Note: the PDK is modified. The flow below ran on ASAP7 with modified .lib files, in which the cells' delays, pin capacitances and power were randomly rescaled. The results are therefore not those of the original ASAP7. The other PDK files (.lef, .gds, wire RC) are unchanged.

File: src/rtl/varredura_pkg.sv
// Shared definitions for the display scan controller: slot phase, anode
// constants and the digit-to-anode decode used by the output register.
package varredura_pkg;

    typedef enum logic {
        APAGA = 1'b0,
        EXIBE = 1'b1
    } fase_t;

    localparam int         NUM_DIGITOS     = 4;
    localparam logic [3:0] ANODOS_APAGADOS = 4'b1111;

    // One-hot-low anode pattern lighting the given digit.
    function automatic logic [3:0] anodoDe(input logic [1:0] dig);
        logic [3:0] umQuente;
        umQuente = 4'b0001 << dig;
        return ~umQuente;
    endfunction

endpackage

File: src/rtl/divisor_varredura.sv
// Slot prescaler: counts enabled cycles 0..DIVISOR-1 and flags the last
// cycle of the slot and, with VARREDURA_APAGAMENTO_EN, the last blank cycle.
// A low enable clears the count so a resumed slot always starts fresh.
module divisor_varredura #(
    parameter int DIVISOR    = 50000,
    parameter int APAGAMENTO = 1000
) (
    input  logic clock,
    input  logic reset,
    input  logic habilita,
`ifdef VARREDURA_APAGAMENTO_EN
    output logic fim_apagamento,
`endif
    output logic tick
);
    import varredura_pkg::*;

    localparam int CW = (DIVISOR > 1) ? $clog2(DIVISOR) : 1;

    logic [CW-1:0] cont;

    // Prescaler: wraps at the end of the slot, cleared by reset or disable.
    always_ff @(posedge clock) begin
        if (reset || !habilita)
            cont <= '0;
        else if (cont == CW'(DIVISOR - 1))
            cont <= '0;
        else
            cont <= cont + 1'b1;
    end

    assign tick = habilita && (cont == CW'(DIVISOR - 1));

`ifdef VARREDURA_APAGAMENTO_EN
    assign fim_apagamento = habilita && (cont == CW'(APAGAMENTO - 1));
`endif

endmodule

File: src/rtl/controle_varredura.sv
// Four-digit display scan controller. Drives the 4:1 source mux selects and
// the matching active-low anodes, all straight from flops. Optional dead time
// at the start of every slot is enabled by defining VARREDURA_APAGAMENTO_EN.
module controle_varredura #(
    parameter int DIVISOR    = 50000,
    parameter int APAGAMENTO = 1000
) (
    input  logic       clock,
    input  logic       reset,
    input  logic       habilita,
    output logic       chave0,
    output logic       chave1,
    output logic [3:0] anodo,
    output logic       fim_quadro
);
    import varredura_pkg::*;

    if (DIVISOR < 2) begin : g_divErr
        $error("controle_varredura: DIVISOR must be at least 2");
    end
`ifdef VARREDURA_APAGAMENTO_EN
    if (APAGAMENTO < 1 || APAGAMENTO >= DIVISOR) begin : g_apagErr
        $error("controle_varredura: APAGAMENTO must be in 1..DIVISOR-1");
    end
`endif

    logic [1:0] digito;
    // Set once a slot is running; the first enabled edge after reset or a
    // disable only opens the slot, so the prescaler sees DIVISOR full cycles.
    logic       ativo;
    logic       tick;
    logic       contaHab;

    assign contaHab = habilita && ativo;

`ifdef VARREDURA_APAGAMENTO_EN
    fase_t fase;
    logic  fimApag;

    divisor_varredura #(.DIVISOR(DIVISOR), .APAGAMENTO(APAGAMENTO)) uDiv (
        .clock          (clock),
        .reset          (reset),
        .habilita       (contaHab),
        .fim_apagamento (fimApag),
        .tick           (tick)
    );
`else
    divisor_varredura #(.DIVISOR(DIVISOR), .APAGAMENTO(APAGAMENTO)) uDiv (
        .clock    (clock),
        .reset    (reset),
        .habilita (contaHab),
        .tick     (tick)
    );
`endif

    // Digit advance, phase and registered anode / frame outputs.
    always_ff @(posedge clock) begin
        if (reset) begin
            digito     <= 2'd0;
            ativo      <= 1'b0;
            anodo      <= ANODOS_APAGADOS;
            fim_quadro <= 1'b0;
`ifdef VARREDURA_APAGAMENTO_EN
            fase       <= APAGA;
`endif
        end else if (!habilita) begin
            ativo      <= 1'b0;
            anodo      <= ANODOS_APAGADOS;
            fim_quadro <= 1'b0;
`ifdef VARREDURA_APAGAMENTO_EN
            fase       <= APAGA;
`endif
        end else if (!ativo) begin
            ativo      <= 1'b1;
            fim_quadro <= 1'b0;
`ifdef VARREDURA_APAGAMENTO_EN
            fase       <= APAGA;
            anodo      <= ANODOS_APAGADOS;
`else
            anodo      <= anodoDe(digito);
`endif
        end else if (tick) begin
            digito     <= digito + 2'd1;
            fim_quadro <= (digito == 2'd3);
`ifdef VARREDURA_APAGAMENTO_EN
            fase       <= APAGA;
            anodo      <= ANODOS_APAGADOS;
`else
            anodo      <= anodoDe(digito + 2'd1);
`endif
        end else begin
            fim_quadro <= 1'b0;
`ifdef VARREDURA_APAGAMENTO_EN
            if (fase == APAGA && fimApag) begin
                fase  <= EXIBE;
                anodo <= anodoDe(digito);
            end
`endif
        end
    end

    assign chave0 = digito[0];
    assign chave1 = digito[1];

endmodule

File: config.mk
export PLATFORM = asap7
export DESIGN_NAME = controle_varredura
export DESIGN_NICKNAME = d
export VERILOG_FILES = /design/src/rtl/varredura_pkg.sv /design/src/rtl/divisor_varredura.sv /design/src/rtl/controle_varredura.sv
export SDC_FILE = /design/constraint.sdc
export NUM_CORES = 1
export LEC_CHECK = 0
export BUFFER_PORTS_ARGS = -buffer_cell BUFx2_ASAP7_75t_R
export CORE_MARGIN = 0.5
export CORE_UTILIZATION = 50
export CORNER = WC
export CTS_CLUSTER_SIZE = 30
export DETAILED_ROUTE_END_ITERATION = 16
export GPL_ROUTABILITY_DRIVEN = 0
export PLACE_DENSITY = 0.76
export SYNTH_ARGS = -nofsm -noshare
export SYNTH_HDL_FRONTEND = slang
export SYNTH_SLANG_ARGS = --single-unit
export WC_NLDM_LIB_FILES = /design/modified/asap7sc7p5t_AO_RVT_SS_nldm_211120.lib /design/modified/asap7sc7p5t_INVBUF_RVT_SS_nldm_220122.lib /design/modified/asap7sc7p5t_OA_RVT_SS_nldm_211120.lib /design/modified/asap7sc7p5t_SIMPLE_RVT_SS_nldm_211120.lib /design/modified/asap7sc7p5t_SEQ_RVT_SS_nldm_220123.lib
File: constraint.sdc
# times in ps, capacitances in fF
create_clock -name clock -period 390 [get_ports clock]
set_input_delay 58.5 -clock clock [delete_from_list [all_inputs] [get_ports clock]]
set_output_delay 58.5 -clock clock [all_outputs]
set_load 2 [all_outputs]
File: asap7_excerpts/config.mk
# From asap7/config.mk (excerpt)
# A value set with ?= is a default, which the design's own settings replace.
export DONT_USE_CELLS          = *x1p*_ASAP7* *xp*_ASAP7*
export DONT_USE_CELLS          += SDF* ICG*
export IO_PLACER_H             ?= M4
export IO_PLACER_V             ?= M5
export MIN_ROUTING_LAYER       ?= M2
export MIN_CLK_ROUTING_LAYER   ?= M4
export MAX_ROUTING_LAYER       ?= M7
File: asap7_excerpts/tech.lef
# From asap7/lef/asap7_tech_1x_201209.lef (excerpt)
LAYER M1
  TYPE ROUTING ;
  DIRECTION VERTICAL ;
  PITCH 0.036 ;
  WIDTH 0.018 ;
END M1
LAYER M2
  TYPE ROUTING ;
  DIRECTION HORIZONTAL ;
  WIDTH 0.018 ;
  PITCH 0.045 0.036 ;
END M2
LAYER M3
  TYPE ROUTING ;
  DIRECTION VERTICAL ;
  PITCH 0.036 ;
  WIDTH 0.018 ;
END M3
LAYER M4
  TYPE ROUTING ;
  DIRECTION HORIZONTAL ;
  PITCH 0.048 ;
  WIDTH 0.024 ;
END M4
LAYER M5
  TYPE ROUTING ;
  DIRECTION VERTICAL ;
  PITCH 0.048 ;
  WIDTH 0.024 ;
END M5
LAYER M6
  TYPE ROUTING ;
  DIRECTION HORIZONTAL ;
  PITCH 0.064 ;
  WIDTH 0.032 ;
END M6
LAYER M7
  TYPE ROUTING ;
  DIRECTION VERTICAL ;
  PITCH 0.064 ;
  WIDTH 0.032 ;
  TYPE ROUTING ;
  DIRECTION VERTICAL ;
END M7
# From asap7/lef/asap7sc7p5t_28_R_1x_220121a.lef (excerpt)
SITE asap7sc7p5t
  CLASS CORE ;
  SIZE 0.054 BY 0.270 ;
END asap7sc7p5t
File: asap7_excerpts/setRC.tcl
# From asap7/setRC.tcl (excerpt)
# kohm/um and fF/um, for estimates until the routed wires are extracted.
set_layer_rc -layer M2 -resistance 4.62311E-02 -capacitance 1.84542E-01
set_layer_rc -layer M3 -resistance 3.63251E-02 -capacitance 1.53955E-01
set_layer_rc -layer M4 -resistance 2.03083E-02 -capacitance 1.89434E-01
set_layer_rc -layer M5 -resistance 1.93005E-02 -capacitance 1.71593E-01
set_layer_rc -layer M6 -resistance 1.18619E-02 -capacitance 1.76146E-01
set_layer_rc -layer M7 -resistance 1.25311E-02 -capacitance 1.47030E-01
set_wire_rc -signal -resistance 3.23151E-02 -capacitance 1.73323E-01
set_wire_rc -clock -resistance 5.13971E-02 -capacitance 1.44549E-01
File: asap7_excerpts/modified/cells.lib
/* modified .lib (not the original values) */
/* An excerpt, not the whole library; the values are the modified ones that the flow read. Cells:
   for some kinds of gate, the type with the most instances after synthesis (run 1). It also covers
   part of the worst setup path after synthesis (run 1). Some of that path's arcs have their delay
   table, with only the index points near the path's slews and loads. Where several tables fit an
   arc's edges, the slowest sets its delay; tables that set no delay on this path are left out.
   Further tables are examples, with their first few index points only. Units and nominal
   conditions, the same in each file, are given once. Other cells, attributes and tables are
   omitted. */
/* /design/modified/asap7sc7p5t_AO_RVT_SS_nldm_211120.lib (modified) */
library (asap7sc7p5t_AO_RVT_SS_nldm_211120) {
  delay_model : table_lookup;
  capacitive_load_unit (1,ff);
  leakage_power_unit : "1pW";
  time_unit : "1ps";
  voltage_unit : "1V";
  nom_voltage : 0.63;
  lu_table_template (delay_template_7x7_x1) {
    variable_1 : input_net_transition;
    variable_2 : total_output_net_capacitance;
  }
  cell (AO21x1_ASAP7_75t_R) {
    area : 0.08748;
    leakage_power () {
      value : 1547.7;
    }
    pin (Y) {
      direction : output;
      function : "(A1 * A2) + (B)";
      max_capacitance : 46.08;
      timing () {
        related_pin : "A1";
        timing_sense : positive_unate;
        timing_type : combinational;
        cell_rise (delay_template_7x7_x1) {
          index_1 ("5, 10");
          index_2 ("0.72, 1.44, 2.88");
          values ( \
            "21.8321, 26.4778, 35.037", \
            "22.9493, 27.5977, 36.1557" \
          );
        }
      }
    }
    pin (A1) {
      direction : input;
      capacitance : 0.4682;
      rise_capacitance : 0.4682;
      fall_capacitance : 0.461425;
    }
    pin (A2) {
      direction : input;
      capacitance : 0.480709;
      rise_capacitance : 0.480493;
      fall_capacitance : 0.480709;
    }
    pin (B) {
      direction : input;
      capacitance : 0.481518;
      rise_capacitance : 0.47806;
      fall_capacitance : 0.481518;
    }
  }
}
/* /design/modified/asap7sc7p5t_INVBUF_RVT_SS_nldm_220122.lib (modified) */
library (asap7sc7p5t_INVBUF_RVT_SS_nldm_211120) {
  lu_table_template (delay_template_7x7_x1) {
    variable_1 : input_net_transition;
    variable_2 : total_output_net_capacitance;
  }
  cell (BUFx2_ASAP7_75t_R) {
    area : 0.0729;
    leakage_power () {
      value : 1772.75;
    }
    pin (Y) {
      direction : output;
      function : "A";
      max_capacitance : 92.16;
      timing () {
        related_pin : "A";
        timing_sense : positive_unate;
        timing_type : combinational;
        cell_fall (delay_template_7x7_x1) {
          index_1 ("5, 10, 20, 40");
          index_2 ("1.44, 2.88, 5.76");
          values ( \
            "21.5984, 25.2231, 31.3848", \
            "22.8869, 26.5, 32.6705", \
            "25.7076, 29.3335, 35.4956", \
            "31.1916, 34.8235, 40.9612" \
          );
        }
      }
    }
    pin (A) {
      direction : input;
      capacitance : 0.379875;
      rise_capacitance : 0.379875;
      fall_capacitance : 0.379781;
    }
  }
  cell (INVx1_ASAP7_75t_R) {
    area : 0.04374;
    leakage_power () {
      value : 608.156;
    }
    pin (Y) {
      direction : output;
      function : "!A";
      max_capacitance : 46.08;
      timing () {
        related_pin : "A";
        timing_sense : negative_unate;
        timing_type : combinational;
        cell_rise (delay_template_7x7_x1) {
          index_1 ("5, 10, 20");
          index_2 ("0.72, 1.44");
          values ( \
            "10.8303, 15.9394", \
            "12.759, 17.9034", \
            "16.5789, 21.8314" \
          );
        }
      }
    }
    pin (A) {
      direction : input;
      capacitance : 0.410924;
      rise_capacitance : 0.410924;
      fall_capacitance : 0.41046;
    }
  }
}
/* /design/modified/asap7sc7p5t_OA_RVT_SS_nldm_211120.lib (modified) */
library (asap7sc7p5t_OA_RVT_SS_nldm_211120) {
  lu_table_template (delay_template_7x7_x1) {
    variable_1 : input_net_transition;
    variable_2 : total_output_net_capacitance;
  }
  cell (OA211x2_ASAP7_75t_R) {
    area : 0.11664;
    leakage_power () {
      value : 3411.97;
    }
    pin (Y) {
      direction : output;
      function : "(A1 * B * C) + (A2 * B * C)";
      max_capacitance : 92.16;
      timing () {
        related_pin : "A1";
        timing_sense : positive_unate;
        timing_type : combinational;
        cell_rise (delay_template_7x7_x1) {
          index_1 ("5, 10");
          index_2 ("1.44, 2.88, 5.76");
          values ( \
            "36.3205, 42.5841, 53.0687", \
            "37.6525, 43.9007, 54.398" \
          );
        }
      }
    }
    pin (A1) {
      direction : input;
      capacitance : 0.38464;
      rise_capacitance : 0.382546;
      fall_capacitance : 0.38464;
    }
    pin (A2) {
      direction : input;
      capacitance : 0.409193;
      rise_capacitance : 0.409193;
      fall_capacitance : 0.40881;
    }
    pin (B) {
      direction : input;
      capacitance : 0.310201;
      rise_capacitance : 0.310201;
      fall_capacitance : 0.305945;
    }
    pin (C) {
      direction : input;
      capacitance : 0.318883;
      rise_capacitance : 0.318883;
      fall_capacitance : 0.313029;
    }
  }
}
/* /design/modified/asap7sc7p5t_SIMPLE_RVT_SS_nldm_211120.lib (modified) */
library (asap7sc7p5t_SIMPLE_RVT_SS_nldm_211120) {
  lu_table_template (delay_template_7x7_x1) {
    variable_1 : input_net_transition;
    variable_2 : total_output_net_capacitance;
  }
  power_lut_template (power_template_7x7_x1) {
    variable_1 : input_transition_time;
    variable_2 : total_output_net_capacitance;
  }
  cell (AND2x2_ASAP7_75t_R) {
    area : 0.08748;
    pin (Y) {
      direction : output;
      function : "(A * B)";
      max_capacitance : 92.16;
      timing () {
        related_pin : "B";
        timing_sense : positive_unate;
        timing_type : combinational;
        cell_rise (delay_template_7x7_x1) {
          index_1 ("10, 20");
          index_2 ("1.44, 2.88");
          values ( \
            "22.5281, 26.8465", \
            "24.9754, 29.282" \
          );
        }
      }
    }
    pin (A) {
      direction : input;
      capacitance : 0.474346;
      rise_capacitance : 0.474346;
      fall_capacitance : 0.463383;
    }
    pin (B) {
      direction : input;
      capacitance : 0.519811;
      rise_capacitance : 0.519281;
      fall_capacitance : 0.519811;
    }
  }
  cell (AND3x1_ASAP7_75t_R) {
    area : 0.08748;
    leakage_power () {
      value : 1658.58;
    }
    pin (Y) {
      direction : output;
      function : "(A * B * C)";
      max_capacitance : 46.08;
      internal_power () {
        related_pin : "C";
        rise_power (power_template_7x7_x1) {
          index_1 ("5, 10, 20");
          index_2 ("0.72, 1.44, 2.88");
          values ( \
            "0.086425, 0.0896366, 0.0929388", \
            "0.0843624, 0.0875027, 0.0908016", \
            "0.0814894, 0.0844308, 0.0876589" \
          );
        }
      }
    }
    pin (A) {
      direction : input;
      capacitance : 0.581588;
      rise_capacitance : 0.579869;
      fall_capacitance : 0.581588;
    }
    pin (B) {
      direction : input;
      capacitance : 0.541801;
      rise_capacitance : 0.541801;
      fall_capacitance : 0.532103;
    }
    pin (C) {
      direction : input;
      capacitance : 0.540964;
      rise_capacitance : 0.540964;
      fall_capacitance : 0.529392;
    }
  }
  cell (NAND2x1_ASAP7_75t_R) {
    area : 0.08748;
    leakage_power () {
      value : 1693.03;
    }
    pin (Y) {
      direction : output;
      function : "(!A) + (!B)";
      max_capacitance : 46.08;
      timing () {
        related_pin : "A";
        timing_sense : negative_unate;
        timing_type : combinational;
        cell_rise (delay_template_7x7_x1) {
          index_1 ("5, 10");
          index_2 ("0.72, 1.44, 2.88");
          values ( \
            "10.1145, 13.3216, 19.6008", \
            "11.2254, 14.4601, 20.7654" \
          );
        }
      }
      internal_power () {
        related_pin : "B";
        rise_power (power_template_7x7_x1) {
          index_1 ("5, 10");
          index_2 ("0.72, 1.44, 2.88");
          values ( \
            "0.176511, 0.182032, 0.186048", \
            "0.169261, 0.176174, 0.180962" \
          );
        }
      }
    }
    pin (A) {
      direction : input;
      capacitance : 0.684425;
      rise_capacitance : 0.684425;
      fall_capacitance : 0.660391;
    }
    pin (B) {
      direction : input;
      capacitance : 0.684089;
      rise_capacitance : 0.68402;
      fall_capacitance : 0.684089;
    }
  }
  cell (NOR2x1_ASAP7_75t_R) {
    area : 0.08748;
    leakage_power () {
      value : 1907.07;
    }
    pin (Y) {
      direction : output;
      function : "(!A * !B)";
      max_capacitance : 46.08;
      timing () {
        related_pin : "A";
        timing_sense : negative_unate;
        timing_type : combinational;
        cell_rise (delay_template_7x7_x1) {
          index_1 ("5, 10, 20");
          index_2 ("0.72, 1.44, 2.88");
          values ( \
            "16.3153, 21.7559, 32.5184", \
            "18.2249, 23.7058, 34.5125", \
            "21.5306, 27.0525, 37.925" \
          );
        }
      }
    }
    pin (A) {
      direction : input;
      capacitance : 0.676948;
      rise_capacitance : 0.657426;
      fall_capacitance : 0.676948;
    }
    pin (B) {
      direction : input;
      capacitance : 0.688071;
      rise_capacitance : 0.688071;
      fall_capacitance : 0.68683;
    }
  }
  cell (OR4x1_ASAP7_75t_R) {
    area : 0.10206;
    leakage_power () {
      value : 1694.04;
    }
    pin (Y) {
      direction : output;
      function : "(A) + (B) + (C) + (D)";
      max_capacitance : 46.08;
      timing () {
        related_pin : "C";
        timing_sense : positive_unate;
        timing_type : combinational;
        cell_fall (delay_template_7x7_x1) {
          index_1 ("10, 20, 40");
          index_2 ("1.44, 2.88");
          values ( \
            "44.2021, 51.2688", \
            "45.5053, 52.5743", \
            "47.9219, 54.9992" \
          );
        }
      }
    }
    pin (A) {
      direction : input;
      capacitance : 0.520749;
      rise_capacitance : 0.520749;
      fall_capacitance : 0.5181;
    }
    pin (B) {
      direction : input;
      capacitance : 0.479287;
      rise_capacitance : 0.473272;
      fall_capacitance : 0.479287;
    }
    pin (C) {
      direction : input;
      capacitance : 0.475502;
      rise_capacitance : 0.46807;
      fall_capacitance : 0.475502;
    }
    pin (D) {
      direction : input;
      capacitance : 0.493449;
      rise_capacitance : 0.484374;
      fall_capacitance : 0.493449;
    }
  }
  cell (XNOR2x2_ASAP7_75t_R) {
    area : 0.16038;
    leakage_power () {
      value : 2886.36;
    }
    pin (Y) {
      direction : output;
      function : "(A * B) + (!A * !B)";
      max_capacitance : 92.16;
    }
    pin (A) {
      direction : input;
      capacitance : 0.893169;
      rise_capacitance : 0.892363;
      fall_capacitance : 0.893169;
    }
    pin (B) {
      direction : input;
      capacitance : 0.850203;
      rise_capacitance : 0.850203;
      fall_capacitance : 0.765912;
    }
  }
  cell (XOR2x2_ASAP7_75t_R) {
    area : 0.16038;
    pin (Y) {
      direction : output;
      function : "(A * !B) + (!A * B)";
      max_capacitance : 92.16;
      timing () {
        related_pin : "B";
        timing_sense : negative_unate;
        timing_type : combinational;
        when : "A";
        cell_rise (delay_template_7x7_x1) {
          index_1 ("20, 40");
          index_2 ("1.44, 2.88, 5.76");
          values ( \
            "69.2792, 77.0572, 90.4468", \
            "77.9133, 85.6699, 99.0818" \
          );
        }
      }
    }
    pin (A) {
      direction : input;
      capacitance : 0.838782;
      rise_capacitance : 0.775672;
      fall_capacitance : 0.838782;
    }
    pin (B) {
      direction : input;
      capacitance : 0.892144;
      rise_capacitance : 0.892144;
      fall_capacitance : 0.88422;
    }
  }
}
/* /design/modified/asap7sc7p5t_SEQ_RVT_SS_nldm_220123.lib (modified) */
library (asap7sc7p5t_SEQ_RVT_SS_nldm_220123) {
  lu_table_template (delay_template_7x7) {
    variable_1 : input_net_transition;
    variable_2 : total_output_net_capacitance;
  }
  power_lut_template (passive_power_template_7x1) {
    variable_1 : input_transition_time;
  }
  cell (DFFHQNx1_ASAP7_75t_R) {
    area : 0.2916;
    leakage_power () {
      value : 5131.63;
    }
    pin (QN) {
      direction : output;
      function : "IQN";
      max_capacitance : 46.08;
      timing () {
        related_pin : "CLK";
        timing_sense : non_unate;
        timing_type : rising_edge;
        cell_fall (delay_template_7x7) {
          index_1 ("5, 10");
          index_2 ("1.44, 2.88, 5.76, 11.52");
          values ( \
            "98.1094, 114.718, 138.899, 178.521", \
            "100.406, 117.032, 141.219, 180.835" \
          );
        }
      }
    }
    pin (CLK) {
      direction : input;
      capacitance : 0.464504;
      rise_capacitance : 0.46443;
      fall_capacitance : 0.464504;
      internal_power () {
        when : "(!D * !QN)";
        fall_power (passive_power_template_7x1) {
          index_1 ("5, 10, 20");
          values ( \
            "0.613771, 0.610911, 0.605339" \
          );
        }
      }
    }
    pin (D) {
      direction : input;
      capacitance : 0.545715;
      rise_capacitance : 0.545715;
      fall_capacitance : 0.539403;
    }
    ff (IQN,IQNN) {
      clocked_on : "CLK";
      next_state : "!D";
    }
  }
}
# results with the modified .lib
==> Yosys cells after proc, flatten, opt, wreduce, memory -nomap -nowiden <==
Index checks and enable logic that the tools add are counted.
{ "totals": {"output_inout_bits": 7, "in_bits": 3, "register_bits": 24, "elab_cells": 28} }
{ "classes": {"bitwise_logic": 5, "n_reduce_logical": 8, "shifts": 2, "add_sub_neg": 2, "n_mux": 3, "eq_ne": 3} }
{ "op_table": {"columns": ["op", "n"], "rows": [
  ["adder 16 x 1 -> 16 bit, second input constant", 1],
  ["equality test 16 bit, second input constant", 1],
  ["2-to-1 mux 4 bit", 2],
  ["NOT 4 bit", 2],
  ["<< shifter 1 x 2 -> 4 bit, first input constant", 2],
  ["OR reduction 2 bit", 2],
  ["OR reduction 4 bit", 1],
  ["NOT 1 bit", 3],
  ["AND reduction 3 bit", 1],
  ["adder 2 x 1 -> 2 bit, second input constant", 1],
  ["equality test 2 bit, second input constant", 1],
  ["logical AND 1 bit", 2],
  ["inequality test 2 x 1 -> 1 bit, second input constant", 1],
  ["logical NOT 1 bit", 1],
  ["logical OR 1 bit", 1],
  ["2-to-1 mux 1 bit", 1]
]} }

==> Logic depth before layout (Yosys ltp) <==
Gate-level depths: netlist (run 1).
{ "logic_depth": {"word_depth": 5, "ltp_mapped": 6, "ltp_nobuf": 4} }

==> Hierarchy <==
Synthesis (run 1) repeated with hierarchy kept, for this count alone.
{ "hier_totals": {"cells_unflattened": 135, "area_unflattened_um2": 17.598} }
{ "by_module_without_submodules": {"columns": ["module", "area_per_inst_um2", "cells_per_inst", "seq_area_each_um2", "instances"], "rows": [
  ["divisor_varredura", 11.227, 85, 4.666, 1],
  ["controle_varredura", 6.371, 50, 2.333, 1]
]} }

==> Least setup slack after synthesis (run 1) <==
No wires, ideal clock.
{ "synth_timing": {"path_type": "register to register", "startpoint": "reg uDiv.cont[0]", "endpoint": "reg uDiv.cont[10]", "t_arrival_ps": 335.1, "stages_incl_launch_ff": 6, "setup_time_ps": 34.7, "path_slack_ps": 20.2, "cell_sequence": "DFFHQNx1 > OR4x1 > BUFx2 > OR4x1 > XOR2x2 > AND2x2"} }
{ "synth_between": {"elab_chain_len": 2, "elab_cells_between_ends": 3} }
{ "synth_rtl": {"columns": ["item", "line_no", "text"], "rows": [
  ["from (decl)", "divisor_varredura.sv:20", "logic [CW-1:0] cont;"],
  ["from (signal assigned)", "divisor_varredura.sv:29", "cont <= cont + 1'b1;"],
  ["parallel branches: the longest is 2 deep, another holds adder 16 x 1 -> 16 bit", null, null]
]} }
Parallel ways; which one is timed is not known.
A chain may end at the register's enable or synchronous reset.

==> Final worst setup path (run 1) <==
{ "layout_timing": {"startpoint": "reg uDiv.cont[0]", "endpoint": "reg anodo[2]"} }
{ "layout_between": {"elab_chain_len": 3} }
{ "layout_rtl": {"columns": ["item", "line_no", "text"], "rows": [
  ["equality test 16 bit", "divisor_varredura.sv:32", "assign tick = habilita && (cont == CW'(DIVISOR - 1));"],
  ["logical AND 1 bit", "divisor_varredura.sv:32", null],
  ["inequality test 2 x 1 -> 1 bit (no source line)", null, null],
  ["to (signal assigned)", "controle_varredura.sv:80", "anodo <= anodoDe(digito);"],
  ["to (signal assigned)", "controle_varredura.sv:89", "anodo <= anodoDe(digito + 2'd1);"],
  ["to (decl)", "controle_varredura.sv:13", "output logic [3:0] anodo,"]
]} }
No other way between the ends.

==> The excerpt's cells in the synthesized netlist (run 1) <==
{ "synth_cells_by_type": {"columns": ["cell_type", "n", "total_area_um2"], "rows": [
  ["DFFHQNx1", 24, 6.998],
  ["INVx1", 20, 0.875],
  ["AND3x1", 13, 1.137],
  ["NAND2x1", 11, 0.962],
  ["AND2x2", 10, 0.875],
  ["OR4x1", 9, 0.919],
  ["BUFx2", 7, 0.510],
  ["AO21x1", 6, 0.525],
  ["OA211x2", 4, 0.467],
  ["NOR2x1", 3, 0.262],
  ["XNOR2x2", 2, 0.321],
  ["XOR2x2", 2, 0.321],
  ["other types (13)", 35, 4.593],
  ["total", 146, 18.764]
]} }

==> Worst setup path after synthesis (run 1), arc by arc <==
No wires, ideal clock.
{ "synth_launch": {"path_type": "register to register", "launch_clk_at_ps": 0.0} }
{ "synth_path_arcs": {"columns": ["cell_type", "pins", "edges", "input_slew_ps", "fanout", "load_cap_fF", "cell_delay_ps"], "rows": [
  ["DFFHQNx1", "CLK to QN", "rise to fall", 0.0, 5, 3.20, 115.1],
  ["OR4x1", "A to Y", "fall to fall", 73.6, 2, 0.82, 46.6],
  ["BUFx2", "A to Y", "fall to fall", 17.3, 10, 5.49, 34.1],
  ["OR4x1", "C to Y", "fall to fall", 26.7, 3, 2.16, 49.8],
  ["XOR2x2", "B to Y", "fall to rise", 26.7, 1, 0.52, 67.2],
  ["AND2x2", "B to Y", "rise to rise", 19.7, 1, 0.55, 22.2]
]} }
{ "synth_capture": {"t_arrival_ps": 335.1, "t_required_ps": 355.3, "path_slack_ps": 20.2} }

# results with the modified .lib
==> results of run 1 <==
## cells in the mapped netlist
cell type   n  area share
DFFHQNx1   24        0.37
INVx1      20       0.047
AND3x1     13       0.061
NAND2x1    11       0.051
AND2x2     10       0.047
OR3x1       9       0.042
OR4x1       9       0.049
BUFx2       7       0.027
AO21x1      6       0.028
AND4x1      5       0.027
AO211x2     4       0.050
OA211x2     4       0.025
OAI21x1     4       0.025
NOR2x1      3       0.014
AND5x1      2       0.012
BUFx6f      2       0.016
NOR3x1      2       0.017
OR2x2       2      0.0093
XNOR2x2     2       0.017
XOR2x2      2       0.017
AO31x2      1       0.012
AOI221x1    1       0.011
OA21x2      1      0.0054
OA31x2      1       0.012
OR5x1       1      0.0062
## through the flow
step / hold WS, ps / area (um^2) / power (mW)
floorplan: 50.14 / 18.76 / 0.08587
global placement: 71.56 / 21.65 / 0.08731
detailed placement: 72.08 / 21.65 / 0.08741
CTS: 14.14 / 21.94 / 0.1066
global route: 16.55 / 21.94 / 0.1080
finish: 15.82 / 21.94 / 0.1062
## report_power, final
group          internal, mW  switching, mW
Clock               0.00554         0.0164
Combinational       0.00292        0.00264
Sequential           0.0781       0.000207
## routing by layer
layer | vias to the layer above | part of all wire | track usage
M1 | 536 | - | -
M2 | 682 | 0.40 | 0.1656
M3 | 51 | 0.52 | 0.1704
M4 | 7 | 0.055 | 0.01433
M5 | 0 | 0.014 | 0.02242
M6 | 0 | 0 | 0
M7 | - | 0 | 0
## path summary, 6_finish.rpt
path                              startpoint      endpoint  depth (start not counted)
worst max-delay path            uDiv.cont[0]      anodo[2]                          4
worst min-delay path                   reset     digito[0]                          3
worst min register to register  uDiv.cont[3]  uDiv.cont[3]                          2
worst max register to register  uDiv.cont[0]      anodo[2]                          4
## area by class of cell
class | count | area share
multi-input combinational | 93 | 0.4598
sequential | 24 | 0.3189
timing repair buffer | 22 | 0.1130
tap | 44 | 0.05847
inverter | 20 | 0.03987
clock buffer | 3 | 0.009967
## logic make-up (layout without fill, tap and decap cells)
| group | count (synthesis) | in the layout | share of synthesized area |
|---|---|---|---|
| AND/OR/NAND/NOR | 67 | 67 | 0.3357 |
| flip-flops | 24 | 24 | 0.3730 |
| buffers and inverters | 29 | 45 | 0.08936 |
| XOR/XNOR | 4 | 4 | 0.03419 |
| AO/OA/AOI/OAI | 22 | 22 | 0.1678 |
## sequential cells by signal, indices dropped and copies added (netlist names)
name and flops:
anodo 4, ativo 1, digito 2, fim_quadro 1, uDiv.cont 16
## worst max-delay path, cell delays in order (launching register included)
cell      delay (ps)
DFFHQNx1         138
OR4x1             52
OR5x1             58
NOR2x1            53
AO211x2           55
==> out/metrics.cfg, run 1 <==
[status]
status=completed

[routing]
m3_length_um=153
antenna_left=0
wirelength_um=292
m2Wirelength_um=118
drtPass1Iterations=2
dr_total_vias=1276
routed-wl-m4_um=16
avgViaCountPerCell=6.194
drcViolationCount=0
drtIter0Drc=11
wl_per_cell_um=1.417

[yosys]
ys.warnings.count=1
syn_area_um2=18.76
avgSynthCellArea_um2=0.1285
postSynthRegisterBits=24
syn_nets=149
seq_area_frac_synth=0.3730
netlist_instances=146
ys_types=25

[worst_setup_path]
worstPathRequired_ps=424
worst-path-max-fanout=5
end_kind=flip-flop
critical_path_class=reg2reg
r2r_slack_ps=13
cp.arrival_ps=411
startpoint_type=flip-flop

[run]
max-cap-violations=0

[floorplan]
die_area_um2=50.78
start_util=0.5223
num_rows=22
die_w_um=7.126
ios=10
core_area_um2=35.93
die_y_um=7.126

[worst_hold_path]
hold_class=in2reg

[cts]
cts_resized=0
clk_pin_slew_worst_paths_ps=51
clk_latency_ps=56
cts_root_buffer=BUFx2
ctsLongestPathBuffers=2
htreeDepth=1
cts_tree=built
cts_setup_buffers=0
cts.sinks=24
ctsHoldBuffers=1
cts_made_buffers=3

[grt]
grt_pass1_wl_um=490
overflow=0
track_usage=0.07741
grt_max_degree=13
first_global_vias=1200

[final_layout]
area_delta_synth_final_pct=16.94
seqCellArea_um2=6.998
final_cell_mix=DFFHQNx1 (24), INVx1 (20), AND3x1 (13), BUFx2 (13), BUFx6f (12)
drive_above_1_share=0.3210
multi_input_area_um2=10.09
instances_no_fill=206
n_fill_cell=175
finalNetCount=167
fin_util=0.6108
diodes=0
final_common_cell=DFFHQNx1

[timing]
grt_setup_unrepaired=no
fin_ws_ps=13.09
hold_viol=0
setup_violations=0
period_minus_slack_ps=376.9
tightest_slew_ps=105.3
fmax_ghz=2.653
slew_viol_final=0
tns_ps=0
finalClockSkew_ps=7.425
fin_crit_sh=0.9664
slew_headroom=0.6711

[place]
preCtsSetupSlack_ps=15.21
place_inst=202
place.detailed.hpwl_um=228.8
io_buffers=9

[power]
powerDensity_mw_per_mm2=4838
ir_drop_mv=1.470
leakage_nw=366.3

Power figures use the tool's default switching activity.
==> run 2: changes to the inputs <==
--- a/config.mk
+++ b/config.mk
@@ -5,10 +5,12 @@
 export SDC_FILE = /design/constraint.sdc
 export NUM_CORES = 1
 export LEC_CHECK = 0
+export ABC_AREA = 1
 export BUFFER_PORTS_ARGS = -buffer_cell BUFx2_ASAP7_75t_R
 export CORE_MARGIN = 0.5
 export CORE_UTILIZATION = 50
 export CORNER = WC
+export CTS_CLUSTER_DIAMETER = 20
 export CTS_CLUSTER_SIZE = 30
 export DETAILED_ROUTE_END_ITERATION = 16
 export GPL_ROUTABILITY_DRIVEN = 0
# results with the modified .lib
==> out/metrics.cfg, run 2 <==
[power]
ir_drop_mv=1.090
powerDensity_mw_per_mm2=4317
leakage_nw=346.2

[cts]
cts_root_buffer=BUFx2
cts_setup_buffers=0
htreeDepth=1
ctsLongestPathBuffers=2
clk_pin_slew_worst_paths_ps=50
clk_latency_ps=55
cts.sinks=24
cts_made_buffers=3
cts_tree=built

[yosys]
syn_area_um2=22.19
ys_async_sr_fraction=0
yosys.area.top_type=DFFHQNx1
synth_most_common_cell=INVx1
yosysTopAreaCellShare=0.3154
postSynthRegisterBits=24
avgSynthCellArea_um2=0.1219
synth_commonest_cells=INVx1 (35), NAND2x1 (27), NAND3x1 (27)
yosys_most_used_dff=DFFHQNx1
syn_nets=185
synth.area.top_cells=DFFHQNx1 (32%), NAND3x1 (20%), NAND2x1 (11%)
seq_area_frac_synth=0.3154
ys_types=23
ys.warnings.count=1
netlist_instances=182

[final_layout]
finalNetCount=200
top_register=uDiv.cont
fin_util=0.5813
diodes=0
area_delta_synth_final_pct=11.83
largest_register_ffs=16
final_common_cell=INVx1
largest_registers=uDiv.cont x16, anodo x4, digito x2
final_cell_mix=INVx1 (35), NAND2x1 (27), NAND3x1 (27)
drive_above_1_share=0.2410
instances_no_fill=243

[routing]
drcViolationCount=0
wirelength_um=305
dr_total_vias=1317
drtIter0Drc=37
drtPass1Iterations=3
avgViaCountPerCell=5.420
antenna_left=0
wl_per_cell_um=1.255

[timing]
finalClockSkew_ps=5.282
setup_violations=0
grt_setup_unrepaired=no
period_minus_slack_ps=363.2
hold_viol=0
fmax_ghz=2.753
tns_ps=0
fin_crit_sh=0.9314
holdWs_ps=5.231
tightest_slew_ps=130.2
slew_headroom=0.5931
slew_viol_final=0

[floorplan]
die_area_um2=58.69
ios=10
num_rows=24
core_area_um2=42.69
die_w_um=7.661
start_util=0.5198
die_y_um=7.661

[place]
io_buffers=9
place_inst=239
place.detailed.hpwl_um=249.6

[worst_setup_path]
worstPathRequired_ps=422
end_kind=flip-flop
startpoint_type=flip-flop
critPathMostFrequentCell=NOR2x1
crit_family=simple AND/OR/NAND/NOR gates
cp_slowest_cell=DFFHQNx1
critPathBufInv=1
critical_path_class=reg2reg
path_cells=INVx2, NAND2x1, NOR2x1, NAND3x1, NOR2x1, AND4x1
worst-path-max-fanout=7
cp.arrival_ps=396
max_stage_delay_ps=133

[worst_hold_path]
hold_class=in2reg

[run]
max-cap-violations=0

[grt]
first_global_vias=1361
overflow=0
grt_max_degree=13
track_usage=0.07370
grt_pass1_wl_um=556

[status]
status=completed

-- run 2: changes by cell type after synthesis, moves of 5 or more --
cell and change:
AND2x2 -5, AND3x1 -13, AO21x1 -5, AOI21x1 +10, INVx1 +15, INVx2 +13
NAND2x1 +16, NAND3x1 +27, NOR2x1 +5, OR4x1 -9
-- run 2: cell families after synthesis --
logic type	after synthesis	share of synthesized area
AOI/OAI and AO/OA	19	0.09724
and+or+nand+nor	82	0.4389
xor gates and xnor gates	3	0.02168
DFF	24	0.3154
buffers and inverters	54	0.1268
-- run 2: path summary, 6_finish.rpt --
path / start / end / slack, ps / cells past startpoint
max: uDiv.cont[8] / fim_quadro / 27 / 6
min: habilita / fim_quadro / 5 / 2
max reg2reg: uDiv.cont[8] / fim_quadro / 27 / 6
min reg2reg: uDiv.cont[15] / uDiv.cont[15] / 99 / 2
-- run 2: routing by layer --
layer  wire length, um  GRT usage  part of all wire  vias to the layer above
M7                   0          0                 0                        -
M1                   -          -                 -                      579
M2                 124     0.1630              0.41                      692
M3                 157     0.1509              0.51                       34
M5                   9    0.02721             0.030                        0
M6                   0          0                 0                        0
M4                  14    0.01510             0.046                       12
-- run 2: layout make-up --
cell class / instances / area (um^2)
Multi-Input combinational cell: 104 / 12.38
Timing Repair Buffer: 14 / 1.312
Tap cell: 48 / 1.400
Fill cell: 233 / 17.88
Inverter: 50 / 2.508
Sequential cell: 24 / 6.998
Clock buffer: 3 / 0.2187
-- run 2: repair_timing --
item                      4_1_cts  5_1_grt
hold endpoints to repair        0        2
resized for setup               0        0
hold buffers                    0        1
-- run 2: stage by stage --
stage          worst slack, ps  power [mW]  area (um^2)
2_1_floorplan            29.99     0.08640        22.19
3_3_place_gp             39.57     0.08791        24.52
3_5_place_dp             25.77     0.08803        24.52
4_1_cts                  24.39      0.1078        24.74
5_1_grt                  8.142      0.1094        24.82
6_report                 26.75      0.1071        24.82
-- run 2: report_power, final --
part | internal, mW | switching [mW] | total, mW
Sequential | 0.0780 | 0.000358 | 0.0785
Combinational | 0.00290 | 0.00312 | 0.00627
Clock | 0.00554 | 0.0168 | 0.0224
Total | 0.0865 | 0.0203 | 0.107
==> run 3: changes to the inputs <==
==> constraint.sdc (replaced) <==
# times in ps, capacitances in fF
create_clock -name clock -period 350 [get_ports clock]
set_input_delay 52.5 -clock clock [delete_from_list [all_inputs] [get_ports clock]]
set_output_delay 52.5 -clock clock [all_outputs]
set_load 2 [all_outputs]
# results with the modified .lib
==> out/metrics.cfg, run 3 (synthesis gave the netlist of run 2 again) <==
[status]
status=completed

[routing]
wl_per_cell_um=1.220
m2Wirelength_um=120
avgViaCountPerCell=5.382
antenna_left=0
dr_total_vias=1367
routed-wl-m4_um=13
drtIter0Drc=18
drcViolationCount=0
drtPass1Iterations=2
top_layer_used=M5
m3_length_um=168
wirelength_um=310

[final_layout]
diodes=0
drive_above_1_share=0.2961
fin_util=0.6226
instances_no_fill=254
n_fill_cell=226
largest_registers=uDiv.cont x16, anodo x4, digito x2
top_register=uDiv.cont
final_common_cell=INVx1
finalNetCount=210
final_cell_area_um2=26.58
largest_register_ffs=16
final_cell_mix=INVx1 (35), NAND3x1 (27), NAND2x1 (25)
area_delta_synth_final_pct=19.78

[grt]
first_global_vias=1364
track_usage=0.07540
grt_pass1_wl_um=558
grt_max_degree=14
overflow=0

[floorplan]
core_area_um2=42.69
die_area_um2=58.69
die_w_um=7.661
ios=10
num_rows=24
die_y_um=7.661
start_util=0.5198

[worst_setup_path]
worst-path-max-fanout=7
startpoint_type=flip-flop
worstPathRequired_ps=391
end_kind=flip-flop
cp.arrival_ps=379
r2r_slack_ps=11
critical_path_class=reg2reg

[cts]
clk_pin_slew_worst_paths_ps=52
cts.sinks=24
clk_latency_ps=56
cts_tree=built
ctsLongestPathBuffers=2
cts_root_buffer=BUFx2
cts_made_buffers=3
htreeDepth=1

[power]
ir_drop_mv=1.537
powerDensity_mw_per_mm2=4852
leakage_nw=399.2
p_total_mw=0.1290

[timing]
slew_viol_final=0
setup_violations=0
hold_viol=0
fin_crit_sh=0.9675
fin_ws_ps=11.38
slew_headroom=0.7233
grt_setup_unrepaired=yes
holdWs_ps=10.55
tightest_slew_ps=88.54
period_minus_slack_ps=338.6
tns_ps=0
finalClockSkew_ps=5.680
fmax_ghz=2.953

[place]
post_dp_cell_area_um2=25.54
place.detailed.hpwl_um=251.2
place_inst=246
io_buffers=9
preCtsSetupSlack_ps=15.13

[worst_hold_path]
hold_class=in2reg

[run]
max-cap-violations=0

[run 3: cell count changes in the layout (fill, tap and decap cells not counted)]
cell,change
NOR2x2,+1
BUFx6f,+9
NOR2x1,-1
NAND2x2,+2
BUFx10,+1
NAND2x1,-2
BUFx2,+1
[run 3: area by class of cell]
class | instances | area, um^2 | share of cell area
Multi-Input combinational cell | 104 | 12.55 | 0.4723
Sequential cell | 24 | 6.998 | 0.2633
Timing Repair Buffer | 24 | 2.697 | 0.1015
Inverter | 50 | 2.508 | 0.09435
Tap cell | 48 | 1.400 | 0.05266
Clock buffer | 4 | 0.4228 | 0.01591
[run 3: layer usage]
layer  GRT usage  vias to the layer above
M1             -                      600
M2        0.1606                      716
M3        0.1597                       40
M4       0.01366                       11
M5       0.02872                        0
M6             0                        0
M7             0                        -
[run 3: power by group]
group          total [mW]  switching (mW)  internal (mW)
sequential         0.0873        0.000288         0.0869
clock              0.0338          0.0194         0.0144
combinational     0.00787         0.00373        0.00385
[run 3: worst paths after layout]
kind                                     from       endpoint  cells after the start
worst max-delay path             uDiv.cont[0]   uDiv.cont[0]                      9
worst min-delay path                    reset      digito[0]                      3
worst max register to register   uDiv.cont[0]   uDiv.cont[0]                      9
worst min register to register  uDiv.cont[15]  uDiv.cont[15]                      2
[run 3: worst max-delay path: stages (launching register included)]
cell and delay (ps):
DFFHQNx1 134, NOR2x2 44, NAND3x2 28, INVx5 16
NAND2x2 11, OAI21x1 24, INVx6 25, BUFx6f 22
NAND2x1 7, INVx2 11
[run 3: what timing repair did]
action / CTS / global route
gates resized for setup: 0 / 3
hold endpoints to repair: 3 / 0
hold buffers: 2 / 0
setup buffers: 0 / 2
endpoints found under the setup margin: 0 / 5
